`src/rtl/riscv_pkg.sv`:
```
// Shared constants for the pipeline stages: default widths, reset PC and the canonical NOP.
// No logic, so no latency.
// No flow control; constants only.
package riscv_pkg;

  localparam int          ADDRESS_BITS = 12;
  localparam int          DATA_WIDTH   = 32;
  localparam int          RESET_PC     = 0;
  localparam int          PC_INCREMENT = 4;

  // addi x0,x0,0: the bubble every pipeline register loads when squashed
  localparam logic [31:0] NOP_INSTR    = 32'h0000_0013;

endpackage

```
`src/rtl/if_id_register.sv`:
```
// IF/ID pipeline register: instruction, its PC, PC+4 and a valid bit.
// One cycle: next_* fields are visible on the outputs after the next rising edge.
// bubble beats hold; a bubble keeps the pc fields and squashes the instruction to NOP.
module if_id_register
  import riscv_pkg::*;
#(
  parameter int address_bits = ADDRESS_BITS,
  parameter int data_width   = DATA_WIDTH
) (
  input  logic                    clk,
  input  logic                    rst_n,
  input  logic                    bubble,
  input  logic                    hold,
  input  logic [address_bits-1:0] next_pc,
  input  logic [address_bits-1:0] next_pc_plus4,
  input  logic [data_width-1:0]   next_instruction,
  output logic [address_bits-1:0] ifid_pc,
  output logic [address_bits-1:0] ifid_pc_plus4,
  output logic [data_width-1:0]   ifid_instruction,
  output logic                    ifid_valid
);

  localparam logic [data_width-1:0] NOP = data_width'(NOP_INSTR);

  // Bubble, hold or load, in that priority order.
  always_ff @(posedge clk or negedge rst_n) begin
    if (!rst_n) begin
      ifid_pc          <= '0;
      ifid_pc_plus4    <= '0;
      ifid_instruction <= NOP;
      ifid_valid       <= 1'b0;
    end else if (bubble) begin
      ifid_instruction <= NOP;
      ifid_valid       <= 1'b0;
    end else if (!hold) begin
      ifid_pc          <= next_pc;
      ifid_pc_plus4    <= next_pc_plus4;
      ifid_instruction <= next_instruction;
      ifid_valid       <= 1'b1;
    end
  end

endmodule

```
`src/rtl/fetch_stage.sv`:
```
// Instruction fetch: PC, next-PC selection, IF/ID capture, misalignment pulse and fetch counter.
// Instruction at pc appears in IF/ID one edge later; a redirect costs one bubble.
// stall holds PC and IF/ID; flush/redirect insert a bubble; redirect overrides stall.
module fetch_stage
  import riscv_pkg::*;
#(
  parameter int address_bits = ADDRESS_BITS,
  parameter int data_width   = DATA_WIDTH,
  parameter int reset_pc     = RESET_PC
) (
  input  logic                    clk,
  input  logic                    rst_n,
  input  logic                    stall,
  input  logic                    flush,
  input  logic                    redirect_valid,
  input  logic [address_bits-1:0] redirect_target,
  output logic [address_bits-1:0] imem_address,
  input  logic [data_width-1:0]   imem_instruction,
  output logic [address_bits-1:0] ifid_pc,
  output logic [address_bits-1:0] ifid_pc_plus4,
  output logic [data_width-1:0]   ifid_instruction,
  output logic                    ifid_valid,
  output logic                    misaligned_fault,
  output logic [31:0]             fetch_count
);

  logic [address_bits-1:0] pc;
  logic [address_bits-1:0] pc_plus4;
  logic [address_bits-1:0] pc_next;
  logic [address_bits-1:0] redirect_aligned;
  logic                    squash;
  logic                    fetch_accept;

  // Wraps modulo 2^address_bits by construction of the adder width.
  assign pc_plus4         = pc + address_bits'(PC_INCREMENT);
  // Low bits are dropped rather than trapped; the fault pulse reports them.
  assign redirect_aligned = {redirect_target[address_bits-1:2], 2'b00};
  assign squash           = redirect_valid | flush;
  assign fetch_accept     = !squash && !stall;
  assign imem_address     = pc;

  // Next PC: redirect beats stall beats sequential increment.
  always_comb begin
    pc_next = pc_plus4;
    if (redirect_valid) begin
      pc_next = redirect_aligned;
    end else if (stall) begin
      pc_next = pc;
    end
  end

  // Program counter register.
  always_ff @(posedge clk or negedge rst_n) begin
    if (!rst_n) begin
      pc <= address_bits'(reset_pc);
    end else begin
      pc <= pc_next;
    end
  end

  // One-cycle fault pulse and count of instructions accepted into IF/ID.
  always_ff @(posedge clk or negedge rst_n) begin
    if (!rst_n) begin
      misaligned_fault <= 1'b0;
      fetch_count      <= '0;
    end else begin
      misaligned_fault <= redirect_valid && (redirect_target[1:0] != 2'b00);
      if (fetch_accept) begin
        fetch_count <= fetch_count + 32'd1;
      end
    end
  end

  if_id_register #(
    .address_bits(address_bits),
    .data_width  (data_width)
  ) u_if_id (
    .clk             (clk),
    .rst_n           (rst_n),
    .bubble          (squash),
    .hold            (stall),
    .next_pc         (pc),
    .next_pc_plus4   (pc_plus4),
    .next_instruction(imem_instruction),
    .ifid_pc         (ifid_pc),
    .ifid_pc_plus4   (ifid_pc_plus4),
    .ifid_instruction(ifid_instruction),
    .ifid_valid      (ifid_valid)
  );

endmodule

```
`config.mk`:
```
export PLATFORM = asap7
export DESIGN_NAME = fetch_stage
export DESIGN_NICKNAME = d
export VERILOG_FILES = /design/src/rtl/riscv_pkg.sv /design/src/rtl/if_id_register.sv /design/src/rtl/fetch_stage.sv
export SDC_FILE = /design/constraint.sdc
export NUM_CORES = 1
export LEC_CHECK = 0
export ABC_AREA = 1
export BUFFER_PORTS_ARGS = -buffer_cell BUFx3_ASAP7_75t_R
export CORE_MARGIN = 1.5
export CORE_UTILIZATION = 45
export CORNER = TC
export DETAILED_ROUTE_END_ITERATION = 8
export PLACE_DENSITY = 0.79
export SYNTH_ARGS = -nofsm -noshare
export SYNTH_HDL_FRONTEND = slang
export SYNTH_SLANG_ARGS = --single-unit
```
`constraint.sdc`:
```
# times in ps, capacitances in fF
create_clock -name clk -period 330 [get_ports clk]
set_input_delay 33 -clock clk [delete_from_list [all_inputs] [get_ports clk]]
set_output_delay 33 -clock clk [all_outputs]
set_load 1 [all_outputs]
```
==> results.sh, run 1 <==
export IMPL_synth_flop_cell="DFFASRHQNx1"
export IMPL_p_clk_share_pct=25.4
export IMPL_h_tree_depth=3
export IMPL_power_frac_comb_pct=31.3
export IMPL_path_clk_slew_ps=30
export IMPL_synth_cells=488
export IMPL_cts_tree="built"
export IMPL_synth_most_common_cell="INVx1"
export IMPL_powerDensity_nw_per_um2=7630
export IMPL_start_kind="flop"
export IMPL_slew_viol_final=0
export IMPL_clockBufferDepth=2
export IMPL_routed_wl_m4_microns=241
export IMPL_rr_endpoint="fetch_count[22]$_DFFE_PN0P_"
export IMPL_place_ws_ps=38.7
export IMPL_clk_latency_ps=67
export IMPL_setup_worst_path_end="fetch_count[22]$_DFFE_PN0P_"
export IMPL_synth_area_leaders="DFFASRHQNx1 (51%), NOR2x1 (7.6%), INVx1 (6.7%)"
export IMPL_cts_resized=0
export IMPL_hold_ws_ps=4.15
export IMPL_synth_top_cells_by_count="INVx1 (109), DFFASRHQNx1 (96), NOR2x1 (62)"
export IMPL_track_usage_pct=8.74
export IMPL_diodes=0
export IMPL_grt_pass1_wl_mm=2.75
export IMPL_p_leak_nw=71.7
export IMPL_post_route_period_util_pct=85.3
export IMPL_fin_ws_ps=48.5
export IMPL_synth_cell_types=31
export IMPL_fp_dieW_microns=15.6
export IMPL_core_rowCount=46
export IMPL_synth_top_area_share_pct=51.0
export IMPL_end_kind="flop"
export IMPL_worst_ep_arrival_time_ps=331
export IMPL_pwr_share_seq_pct=43.3
export IMPL_worst_slew_pin_slew_ps=188
export IMPL_die_h_microns=15.6
export IMPL_slew_headroom_pct=41.4
export IMPL_r2r_start="fetch_count[6]$_DFFE_PN0P_"
export IMPL_setup_viol=0
export IMPL_ys_async_sr_fraction_pct=100
export IMPL_wl_m3_microns=876
export IMPL_via_per_inst=6.11
export IMPL_startpoint="fetch_count[6]$_DFFE_PN0P_"
export IMPL_synth_area_leader_cell="DFFASRHQNx1"
export IMPL_yosysSeqAreaShare_pct=51.0
export IMPL_reg2regPathDepth=6
export IMPL_hpwl_mm=1.26
export IMPL_cts_hold_buffers=85
export IMPL_r2r_slack_ps=49
export IMPL_fmax_mhz=3550
export IMPL_status="finished, final reports clean"
export IMPL_final_util_pct=62.9
export IMPL_drtPass1Iterations=4
export IMPL_swShare_pct=36.6
export IMPL_p_sw_mw=0.273
export IMPL_root_buffer="BUFx4"
export IMPL_postRouteAntennaNets=0
export IMPL_ioPinCount=151
export IMPL_vdd_drop_max_mv=2.47
export IMPL_grt_pass1_vias=5435
export IMPL_cap_viol_max_count=0
export IMPL_syn_avg_cell_area_sq_um=0.146
export IMPL_initial_utilization_pct=45.8
export IMPL_dieArea_sq_um=243
export IMPL_wl_m2_microns=553
export IMPL_io_buffers=144
export IMPL_post_route_min_period_ps=281
export IMPL_p_int_mw=0.473
export IMPL_gr_total_overflow=0
export IMPL_vias=5556
export IMPL_wirelength_mm=1.74
export IMPL_synth_seq_cells=96
export IMPL_grt_max_degree=63
export IMPL_synthToLayoutAreaGrowth_pct=37.1
export IMPL_cts_sinks=96
export IMPL_core_sq_um=156
export IMPL_drc_errors=0
export IMPL_cts_setup_buffers=0
export IMPL_nNetsFinal=861
export IMPL_wl_per_cell_microns=1.92
export IMPL_yosys_warnings=1
export IMPL_hold_viol_final=0
export IMPL_cp_required_ps=380
export IMPL_finalClockSkew_ps=4.93
export IMPL_drive_gt1_share_pct=37.2
export IMPL_drtIter0Drc=127
export IMPL_worstHoldPathType="in -> reg"
export IMPL_path_class="reg -> reg"
export IMPL_numCtsBuffers=9
export IMPL_rsz0062_at_grt="no"
export IMPL_fin_setup_tns_ps=0
export IMPL_crit_fanout=5
export IMPL_gp_congestion=0.566
export IMPL_syn_area_sq_um=71.3
state kept, by name, summed over array words and instances (netlist names):
name	cells
fetch_count	32
imem_address	10
misaligned_fault	1
u_if_id.ifid_instruction	32
u_if_id.ifid_pc	10
u_if_id.ifid_pc_plus4	10
u_if_id.ifid_valid	1
final cells by class:
class | count | area, sq um
multi-input cells | 256 | 28.2
repair buffers | 235 | 19.3
tie cells | 102 | 4.46
well taps | 92 | 2.68
clock buffers | 9 | 0.919
flip-flops and latches | 96 | 36.4
clock inverters | 7 | 0.875
fillers | 791 | 57.8
inverters | 112 | 4.99
routing by layer:
metal	track usage, %	share of wire [%]	up-vias
M4	4.28	14	87
M6	0	0	0
M7	0	0	-
M1	-	-	2068
M2	17.5	32	2966
M5	2.59	4.0	0
M3	18.3	50	435
power groups by stage:
stage,registers [mW],logic [mW],clock network [mW]
after floorplan,0.327,0.130,0
after global placement,0.331,0.214,0
after detailed placement,0.332,0.216,0
after CTS,0.324,0.233,0.191
after global routing,0.326,0.247,0.204
final,0.324,0.234,0.189
how the worst min path moves through the flow:
| stage | from | endpoint | slack (ps) | cells past startpoint |
|---|---|---|---|---|
| final | redirect_valid | imem_address[8]$_DFFE_PN0P_ | 4 | 3 |
| after global routing | redirect_valid | imem_address[10]$_DFFE_PN0P_ | 0.9 | 3 |
| after CTS | rst_n | fetch_count[11]$_DFFE_PN0P_ | 1 | 2 |
| after detailed placement | imem_instruction[18] | u_if_id.ifid_instruction[18]$_DFFE_PN0P_ | 55 | 2 |
| after global placement | imem_instruction[29] | u_if_id.ifid_instruction[29]$_DFFE_PN0P_ | 55 | 2 |
| after floorplan | rst_n | u_if_id.ifid_instruction[0]$_DFFE_PN1P_ | 6 | 0 |
cells by family (layout without fill, tap and decap cells):
| family | Yosys count | count (layout) | synth area share, % |
|---|---|---|---|
| xor+xnor | 25 | 25 | 5.64 |
| compound gates | 93 | 93 | 14.7 |
| flops | 96 | 96 | 51.0 |
| simple gates | 138 | 138 | 19.1 |
| other cells | 2 | 102 | 0.123 |
| buf+inv | 134 | 363 | 9.38 |
per-stage QoR:
step / power (mW) / cells / instance area [sq um]
final: 0.747 / 909 / 97.8
after detailed placement: 0.547 / 806 / 89.7
after floorplan: 0.458 / 588 / 75.7
after global routing: 0.777 / 909 / 97.8
after global placement: 0.544 / 806 / 89.7
after CTS: 0.748 / 907 / 97.7
critical path, cell delays in order (launching register included):
cell and delay (ps):
DFFASRHQNx1 80, NOR2x1 27, NAND2x1 23, NOR2x1 27
NAND3x1 27, NOR2x1 37, XOR2x2 42
cells in the final DEF (no fill, tap or decap), drive strengths merged, types with 6 or more instances in the layout:
| cell type | count |
|---|---|
| XOR2 | 25 |
| AOI21 | 13 |
| AO21 | 24 |
| INV | 118 |
| NAND3 | 8 |
| AO32 | 29 |
| AND3 | 9 |
| TIEHI | 96 |
| DFFASRHQN | 96 |
| NOR2 | 67 |
| AND2 | 16 |
| BUF | 244 |
| NAND2 | 29 |
| TIELO | 6 |
| AOI22 | 9 |
| OAI21 | 12 |
No activity file was read; power rests on OpenSTA's default activity.
==> run 2: changes to the inputs <==
--- a/config.mk
+++ b/config.mk
@@ -11,7 +11,9 @@
 export CORE_UTILIZATION = 45
 export CORNER = TC
 export DETAILED_ROUTE_END_ITERATION = 8
-export PLACE_DENSITY = 0.79
+export PLACE_DENSITY = 0.77
 export SYNTH_ARGS = -nofsm -noshare
 export SYNTH_HDL_FRONTEND = slang
+export SYNTH_HIERARCHICAL = 1
+export SYNTH_MINIMUM_KEEP_SIZE = 0
 export SYNTH_SLANG_ARGS = --single-unit
==> run 2 against run 1 <==
Sequential power up 2%. Highest routed layer unchanged. Fmax down 1.6%. Final cell count up 19%. Wire length up 13%. Sequential share of layout area down 4.8 points. Via count up 13%. Setup slack worse by 4.4 ps. Utilization down 4.0 points. Flip-flop and latch count up 4. Clock power up 10%.
==> results.sh, run 2 <==
export IMPL_status="finished, final reports clean"
export IMPL_rsz0062_at_grt="no"
export IMPL_path_common_cell="NOR2x1"
export IMPL_io_buffers=148
export IMPL_slew_viol_final=0
export IMPL_slew_headroom_pct=51.7
export IMPL_syn_area_sq_um=90.3
export IMPL_dieArea_sq_um=295
export IMPL_reg2regPathDepth=6
export IMPL_core_sq_um=199
export IMPL_multi_input_area_sq_um=43.7
export IMPL_worstPathCellList="NOR2x1 -> AND4x1 -> AND3x1 -> OR2x2 -> NOR3x1 -> NOR2x1"
export IMPL_cap_viol_max_count=0
export IMPL_gr_total_overflow=0
export IMPL_track_usage_pct=8.11
export IMPL_largest_registers="fetch_count (32), u_if_id/ifid_instruction (32)"
export IMPL_cp_slowest_cell="DFFASRHQNx1"
export IMPL_synth_top_area_share_pct=42.0
export IMPL_yosys_warnings=33
export IMPL_core_rowCount=52
export IMPL_synth_cell_types=32
export IMPL_fp_dieW_microns=17.2
export IMPL_synth_top_cells_by_count="INVx1 (117), NOR2x1 (108), DFFASRHQNx1 (100), NAND2x1 (100)"
export IMPL_worstHoldPathType="in -> async"
export IMPL_mostFrequentLayoutCells="BUFx3 (153), INVx1 (116), NOR2x1 (108)"
export IMPL_fin_area_sq_um=117
export IMPL_setup_viol=0
export IMPL_r2r_slack_ps=44
export IMPL_worst_ep_arrival_time_ps=336
export IMPL_synth_cells=636
export IMPL_root_buffer="BUFx4"
export IMPL_synth_most_common_cell="INVx1"
export IMPL_hpwl_mm=1.43
export IMPL_finalClockSkew_ps=6.38
export IMPL_p_total_mw=0.807
export IMPL_fmax_mhz=3500
export IMPL_layout_commonest_cell="BUFx3"
export IMPL_numCtsBuffers=9
export IMPL_yosysSeqAreaShare_pct=42.0
export IMPL_grt_max_degree=55
export IMPL_end_kind="flop"
export IMPL_path_clk_slew_ps=35
export IMPL_ff_latch_area_sq_um=37.9
export IMPL_diodes=0
export IMPL_clockBufferDepth=2
export IMPL_busiest_layer="M2"
export IMPL_cp_required_ps=381
export IMPL_synth_flop_cell="DFFASRHQNx1"
export IMPL_nFillCells=1008
export IMPL_via_per_inst=5.83
export IMPL_grt_pass1_vias=5888
export IMPL_hold_ws_ps=4.39
export IMPL_synthToLayoutAreaGrowth_pct=29.5
export IMPL_wirelength_mm=1.97
export IMPL_h_tree_depth=3
export IMPL_synth_area_leaders="DFFASRHQNx1 (42%), NOR2x1 (10%), NAND2x1 (9.7%)"
export IMPL_slowest_delay_ps=85
export IMPL_globalRoutem3Util_pct=16.5
export IMPL_drtPass1Iterations=4
export IMPL_path_class="reg -> reg"
export IMPL_dpl_cell_area_sq_um=108
export IMPL_worst_slew_pin_slew_ps=154
export IMPL_hold_viol_final=0
export IMPL_ioPinCount=151
export IMPL_clk_latency_ps=70
export IMPL_cts_resized=0
export IMPL_synth_seq_cells=100
export IMPL_use_m2_pct=18.3
export IMPL_initial_utilization_pct=45.5
export IMPL_cts_sinks=100
export IMPL_vias=6306
export IMPL_wl_per_cell_microns=1.82
export IMPL_drc_errors=0
export IMPL_synth_area_leader_cell="DFFASRHQNx1"
export IMPL_r2r_start="imem_address[2]$_DFFE_PN0P_"
export IMPL_postRouteAntennaNets=0
export IMPL_powerDensity_nw_per_um2=6900
export IMPL_crit_fanout=5
export IMPL_fin_setup_tns_ps=0
export IMPL_drive_gt1_share_pct=33.5
export IMPL_nNetsFinal=1021
export IMPL_gp_congestion=0.540
export IMPL_start_kind="flop"
export IMPL_grt_use_m4_pct=2.71
export IMPL_syn_avg_cell_area_sq_um=0.142
export IMPL_drtIter0Drc=106
export IMPL_grt_pass1_wl_mm=3.10
export IMPL_post_route_min_period_ps=286
export IMPL_ys_async_sr_fraction_pct=100
export IMPL_die_h_microns=17.2
export IMPL_cts_tree="built"
export IMPL_vdd_drop_max_mv=2.34
export IMPL_rr_endpoint="u_if_id/ifid_pc_plus4[11]$_DFFE_PN0P_"
export IMPL_p_leak_nw=83.2
export IMPL_post_route_period_util_pct=86.6
-- run 2: changes by cell type in the layout (fill, tap and decap cells not counted), moves of 4 or more --
cell / before / now
DFFASRHQNx1: 96 / 100
NAND3x1: 7 / 33
NAND2x2: 1 / 9
NAND2x1: 28 / 100
BUFx3: 147 / 153
NOR2x1: 62 / 108
NOR3x1: 4 / 33
AO21x1: 24 / 6
AOI22x1: 9 / 3
TIEHIx1: 96 / 100
AO32x1: 29 / 0
AOI21x1: 13 / 17
INVx1: 109 / 116
-- run 2: logic make-up after synthesis --
group,after synthesis,synth area share [%]
buffers and inverters,141,9.45
xor gates and xnor gates,24,4.28
DFF,100,42.0
AOI/OAI and AO/OA,47,6.06
and+or+nand+nor,321,38.1
other,3,0.145
-- run 2: metal layers --
metal  vias to the layer above  routed length, microns
M7                           -                       0
M6                           0                       0
M5                           0                      58
M4                          91                     173
M3                         335                     983
M2                        3409                     750
M1                        2471                       -
-- run 2: how the worst max path moves through the flow --
| stage | startpoint | endpoint | slack [ps] | cells after the start |
|---|---|---|---|---|
| 2_1_floorplan | imem_address[2]$_DFFE_PN0P_ | u_if_id/ifid_pc_plus4[11]$_DFFE_PN0P_ | 68 | 6 |
| 3_3_place_gp | imem_address[2]$_DFFE_PN0P_ | u_if_id/ifid_pc_plus4[9]$_DFFE_PN0P_ | 55 | 7 |
| 3_5_place_dp | imem_address[2]$_DFFE_PN0P_ | u_if_id/ifid_pc_plus4[9]$_DFFE_PN0P_ | 51 | 7 |
| 4_1_cts | imem_address[2]$_DFFE_PN0P_ | u_if_id/ifid_pc_plus4[11]$_DFFE_PN0P_ | 46 | 6 |
| 5_1_grt | imem_address[2]$_DFFE_PN0P_ | u_if_id/ifid_pc_plus4[11]$_DFFE_PN0P_ | 36 | 6 |
| 6_report | imem_address[2]$_DFFE_PN0P_ | u_if_id/ifid_pc_plus4[11]$_DFFE_PN0P_ | 44 | 6 |
-- run 2: cell type report --
class / instances / share of cell area [%]
Clock buffer: 9 / 0.786
Tie cell: 106 / 3.97
Sequential cell: 100 / 32.4
Clock inverter: 7 / 1.01
Tap cell: 104 / 2.59
Multi-Input combinational cell: 392 / 37.4
Inverter: 119 / 4.53
Timing Repair Buffer: 244 / 17.3
-- run 2: timing repair --
item                                   in CTS  in global routing
setup buffers                               0                  0
hold buffers                               88                  0
endpoints found under the hold margin      76                  0
-- run 2: worst max-delay path: cells and delay by family (launching register included) --
family,cells,cell delay (ps)
DFF,1,85
and+or+nand+nor,6,180
-- run 2: through the flow --
stage | util, % | std cells | setup slack, ps
2_1_floorplan | - | 739 | 68.5
3_3_place_gp | 54.6 | 977 | 55.0
3_5_place_dp | 54.6 | 977 | 50.9
4_1_cts | 58.9 | 1081 | 45.7
5_1_grt | 58.9 | 1081 | 36.5
6_report | 58.9 | 1081 | 44.1
-- run 2: where the power goes --
part / switching (mW) / internal [mW]
Combinational: 0.148 / 0.121
Sequential: 0.0263 / 0.303
Clock: 0.143 / 0.0651
==> run 3: changes to the inputs <==
--- a/config.mk
+++ b/config.mk
@@ -12,6 +12,7 @@
 export CORNER = TC
 export DETAILED_ROUTE_END_ITERATION = 8
 export PLACE_DENSITY = 0.77
+export REMOVE_ABC_BUFFERS = 1
 export SYNTH_ARGS = -nofsm -noshare
 export SYNTH_HDL_FRONTEND = slang
 export SYNTH_HIERARCHICAL = 1
==> run 3 against run 2 <==
Sequential power barely moved. Clock skew fell by 0.20 ps. First-iteration DRC count rose by 29%. Via count rose by 1.2%. Utilization barely moved. Clock power fell by 8%. Global-route usage fell by 0.14 points. Cell area barely moved. Wire length fell by 2.3%. Total power fell by 2.0%. Setup slack improved by 1.1 ps. Critical endpoint unchanged. Highest routed layer unchanged.
==> results.sh, run 3 (synthesis results as in run 2) <==
export IMPL_wirelength_mm=1.92
export IMPL_post_route_min_period_ps=285
export IMPL_path_common_cell="NOR2x1"
export IMPL_cap_viol_max_count=0
export IMPL_ioPinCount=151
export IMPL_path_depth=6
export IMPL_core_sq_um=199
export IMPL_hold_path_cell_count=4
export IMPL_hold_viol_final=0
export IMPL_fmax_mhz=3510
export IMPL_postRouteAntennaNets=0
export IMPL_wl_per_cell_microns=1.78
export IMPL_rr_endpoint="u_if_id/ifid_pc_plus4[11]$_DFFE_PN0P_"
export IMPL_slew_headroom_pct=53.8
export IMPL_slowest_delay_ps=84
export IMPL_numCtsBuffers=9
export IMPL_vias=6380
export IMPL_path_class="reg -> reg"
export IMPL_rsz0062_at_grt="no"
export IMPL_cts_sinks=100
export IMPL_mostFrequentLayoutCells="BUFx3 (152), INVx1 (116), NOR2x1 (108)"
export IMPL_grt_pass1_vias=6116
export IMPL_slew_viol_final=0
export IMPL_drive_gt1_share_pct=33.4
export IMPL_path_delay_family="simple AND/OR/NAND/NOR gates"
export IMPL_reg2regPathDepth=6
export IMPL_largest_registers="fetch_count (32), u_if_id/ifid_instruction (32)"
export IMPL_cts_tree="built"
export IMPL_startpoint="imem_address[2]$_DFFE_PN0P_"
export IMPL_r2r_slack_ps=45
export IMPL_path_clk_slew_ps=33
export IMPL_synthToLayoutAreaGrowth_pct=29.5
export IMPL_start_kind="flop"
export IMPL_worstHoldPathType="in -> reg"
export IMPL_dieArea_sq_um=295
export IMPL_path_buf_inv=0
export IMPL_drc_errors=0
export IMPL_core_rowCount=52
export IMPL_root_buffer="BUFx4"
export IMPL_via_per_inst=5.91
export IMPL_diodes=0
export IMPL_layout_commonest_cell="BUFx3"
export IMPL_powerDensity_nw_per_um2=6760
export IMPL_gp_congestion=0.537
export IMPL_crit_fanout=5
export IMPL_grt_pass1_wl_mm=3.06
export IMPL_hpwl_mm=1.45
export IMPL_h_tree_depth=3
export IMPL_worstPathCellList="NOR2x1 -> AND4x1 -> AND3x1 -> OR2x2 -> NOR3x1 -> NOR2x1"
export IMPL_post_route_period_util_pct=86.3
export IMPL_gr_total_overflow=0
export IMPL_grt_max_degree=53
export IMPL_end_kind="flop"
export IMPL_r2r_start="imem_address[2]$_DFFE_PN0P_"
export IMPL_vdd_drop_max_mv=2.98
export IMPL_initial_utilization_pct=45.5
export IMPL_p_leak_nw=83.4
export IMPL_p_total_mw=0.790
export IMPL_fp_dieW_microns=17.2
export IMPL_cp_slowest_cell="DFFASRHQNx1"
export IMPL_setup_worst_path_end="u_if_id/ifid_pc_plus4[11]$_DFFE_PN0P_"
export IMPL_track_usage_pct=7.98
export IMPL_status="finished, final reports clean"
export IMPL_drtPass1Iterations=4
export IMPL_nNetsFinal=1021
export IMPL_clk_latency_ps=68
export IMPL_place_ws_ps=51.6
export IMPL_finalClockSkew_ps=6.17
export IMPL_fin_ws_ps=45.2
export IMPL_drtIter0Drc=137
export IMPL_clockBufferDepth=2
export IMPL_setup_viol=0
export IMPL_die_h_microns=17.2
export IMPL_cp_required_ps=381
export IMPL_worst_ep_arrival_time_ps=336
export IMPL_io_buffers=148
export IMPL_worst_slew_pin_slew_ps=148
## run 3: cell count changes in the layout (fill, tap and decap cells not counted)
cell          delta
INVx6            -2
CKINVDCx8        -1
INVx5            +1
BUFx3            -1
BUFx10           +1
BUFx2            -1
INVx3            +1
BUFx6f           +1
CKINVDCx6p67     +1
INVx8            -1
## run 3: worst min path at each step
stage | start | end | slack, ps
after global routing | imem_instruction[30] | u_if_id/ifid_instruction[30]$_DFFE_PN0P_ | 0.2
after CTS | imem_instruction[30] | u_if_id/ifid_instruction[30]$_DFFE_PN0P_ | 0.9
after floorplan | rst_n | u_if_id/ifid_instruction[0]$_DFFE_PN1P_ | 6
after global placement | imem_instruction[0] | u_if_id/ifid_instruction[0]$_DFFE_PN1P_ | 56
final | imem_instruction[30] | u_if_id/ifid_instruction[30]$_DFFE_PN0P_ | 4
after detailed placement | imem_instruction[1] | u_if_id/ifid_instruction[1]$_DFFE_PN1P_ | 57
## run 3: routing by layer
metal  GRT usage, %  wire [microns]  vias up  part of all wire [%]
M7                0               0        -                     0
M6                0               0        0                     0
M5             2.83              80        0                   4.2
M4             2.17             158      100                   8.2
M3             16.4             958      344                    50
M2             17.4             722     3464                    38
M1                -               -     2472                     -
## run 3: through the flow
step | hold WS [ps] | util, % | TNS (ps) | instances | cell area, sq um
finish | 4.43 | 58.9 | 0 | 1080 | 117
global route | 0.193 | 58.9 | 0 | 1080 | 117
CTS | 0.861 | 58.8 | 0 | 1079 | 117
detailed placement | 56.7 | 54.7 | 0 | 978 | 109
global placement | 56.3 | 54.7 | 0 | 978 | 109
floorplan | 6.33 | - | -8131 | 717 | 91.5
## run 3: worst min-delay path, stage by stage
cell     delay, ps
BUFx2           16
BUFx3           17
NAND2x1         14
NAND2x2          9
## run 3: power by group
part | internal (mW) | switching [mW]
clock | 0.0607 | 0.130
combinational | 0.122 | 0.148
sequential | 0.303 | 0.0268
total | 0.485 | 0.305
## run 3: cell type report
cell class / instances / area [sq um]
fillers: 1051 / 81.7
multi-input cells: 392 / 43.7
flip-flops and latches: 100 / 37.9
repair buffers: 244 / 20.4
inverters: 119 / 5.29
tie cells: 106 / 4.64
well taps: 104 / 3.03
clock inverters: 6 / 1.01
clock buffers: 9 / 0.919
## run 3: repair_timing
action | CTS | global route
hold endpoints to repair | 86 | 1
resized for setup | 0 | 0
hold buffers | 86 | 1
setup buffers | 0 | 0
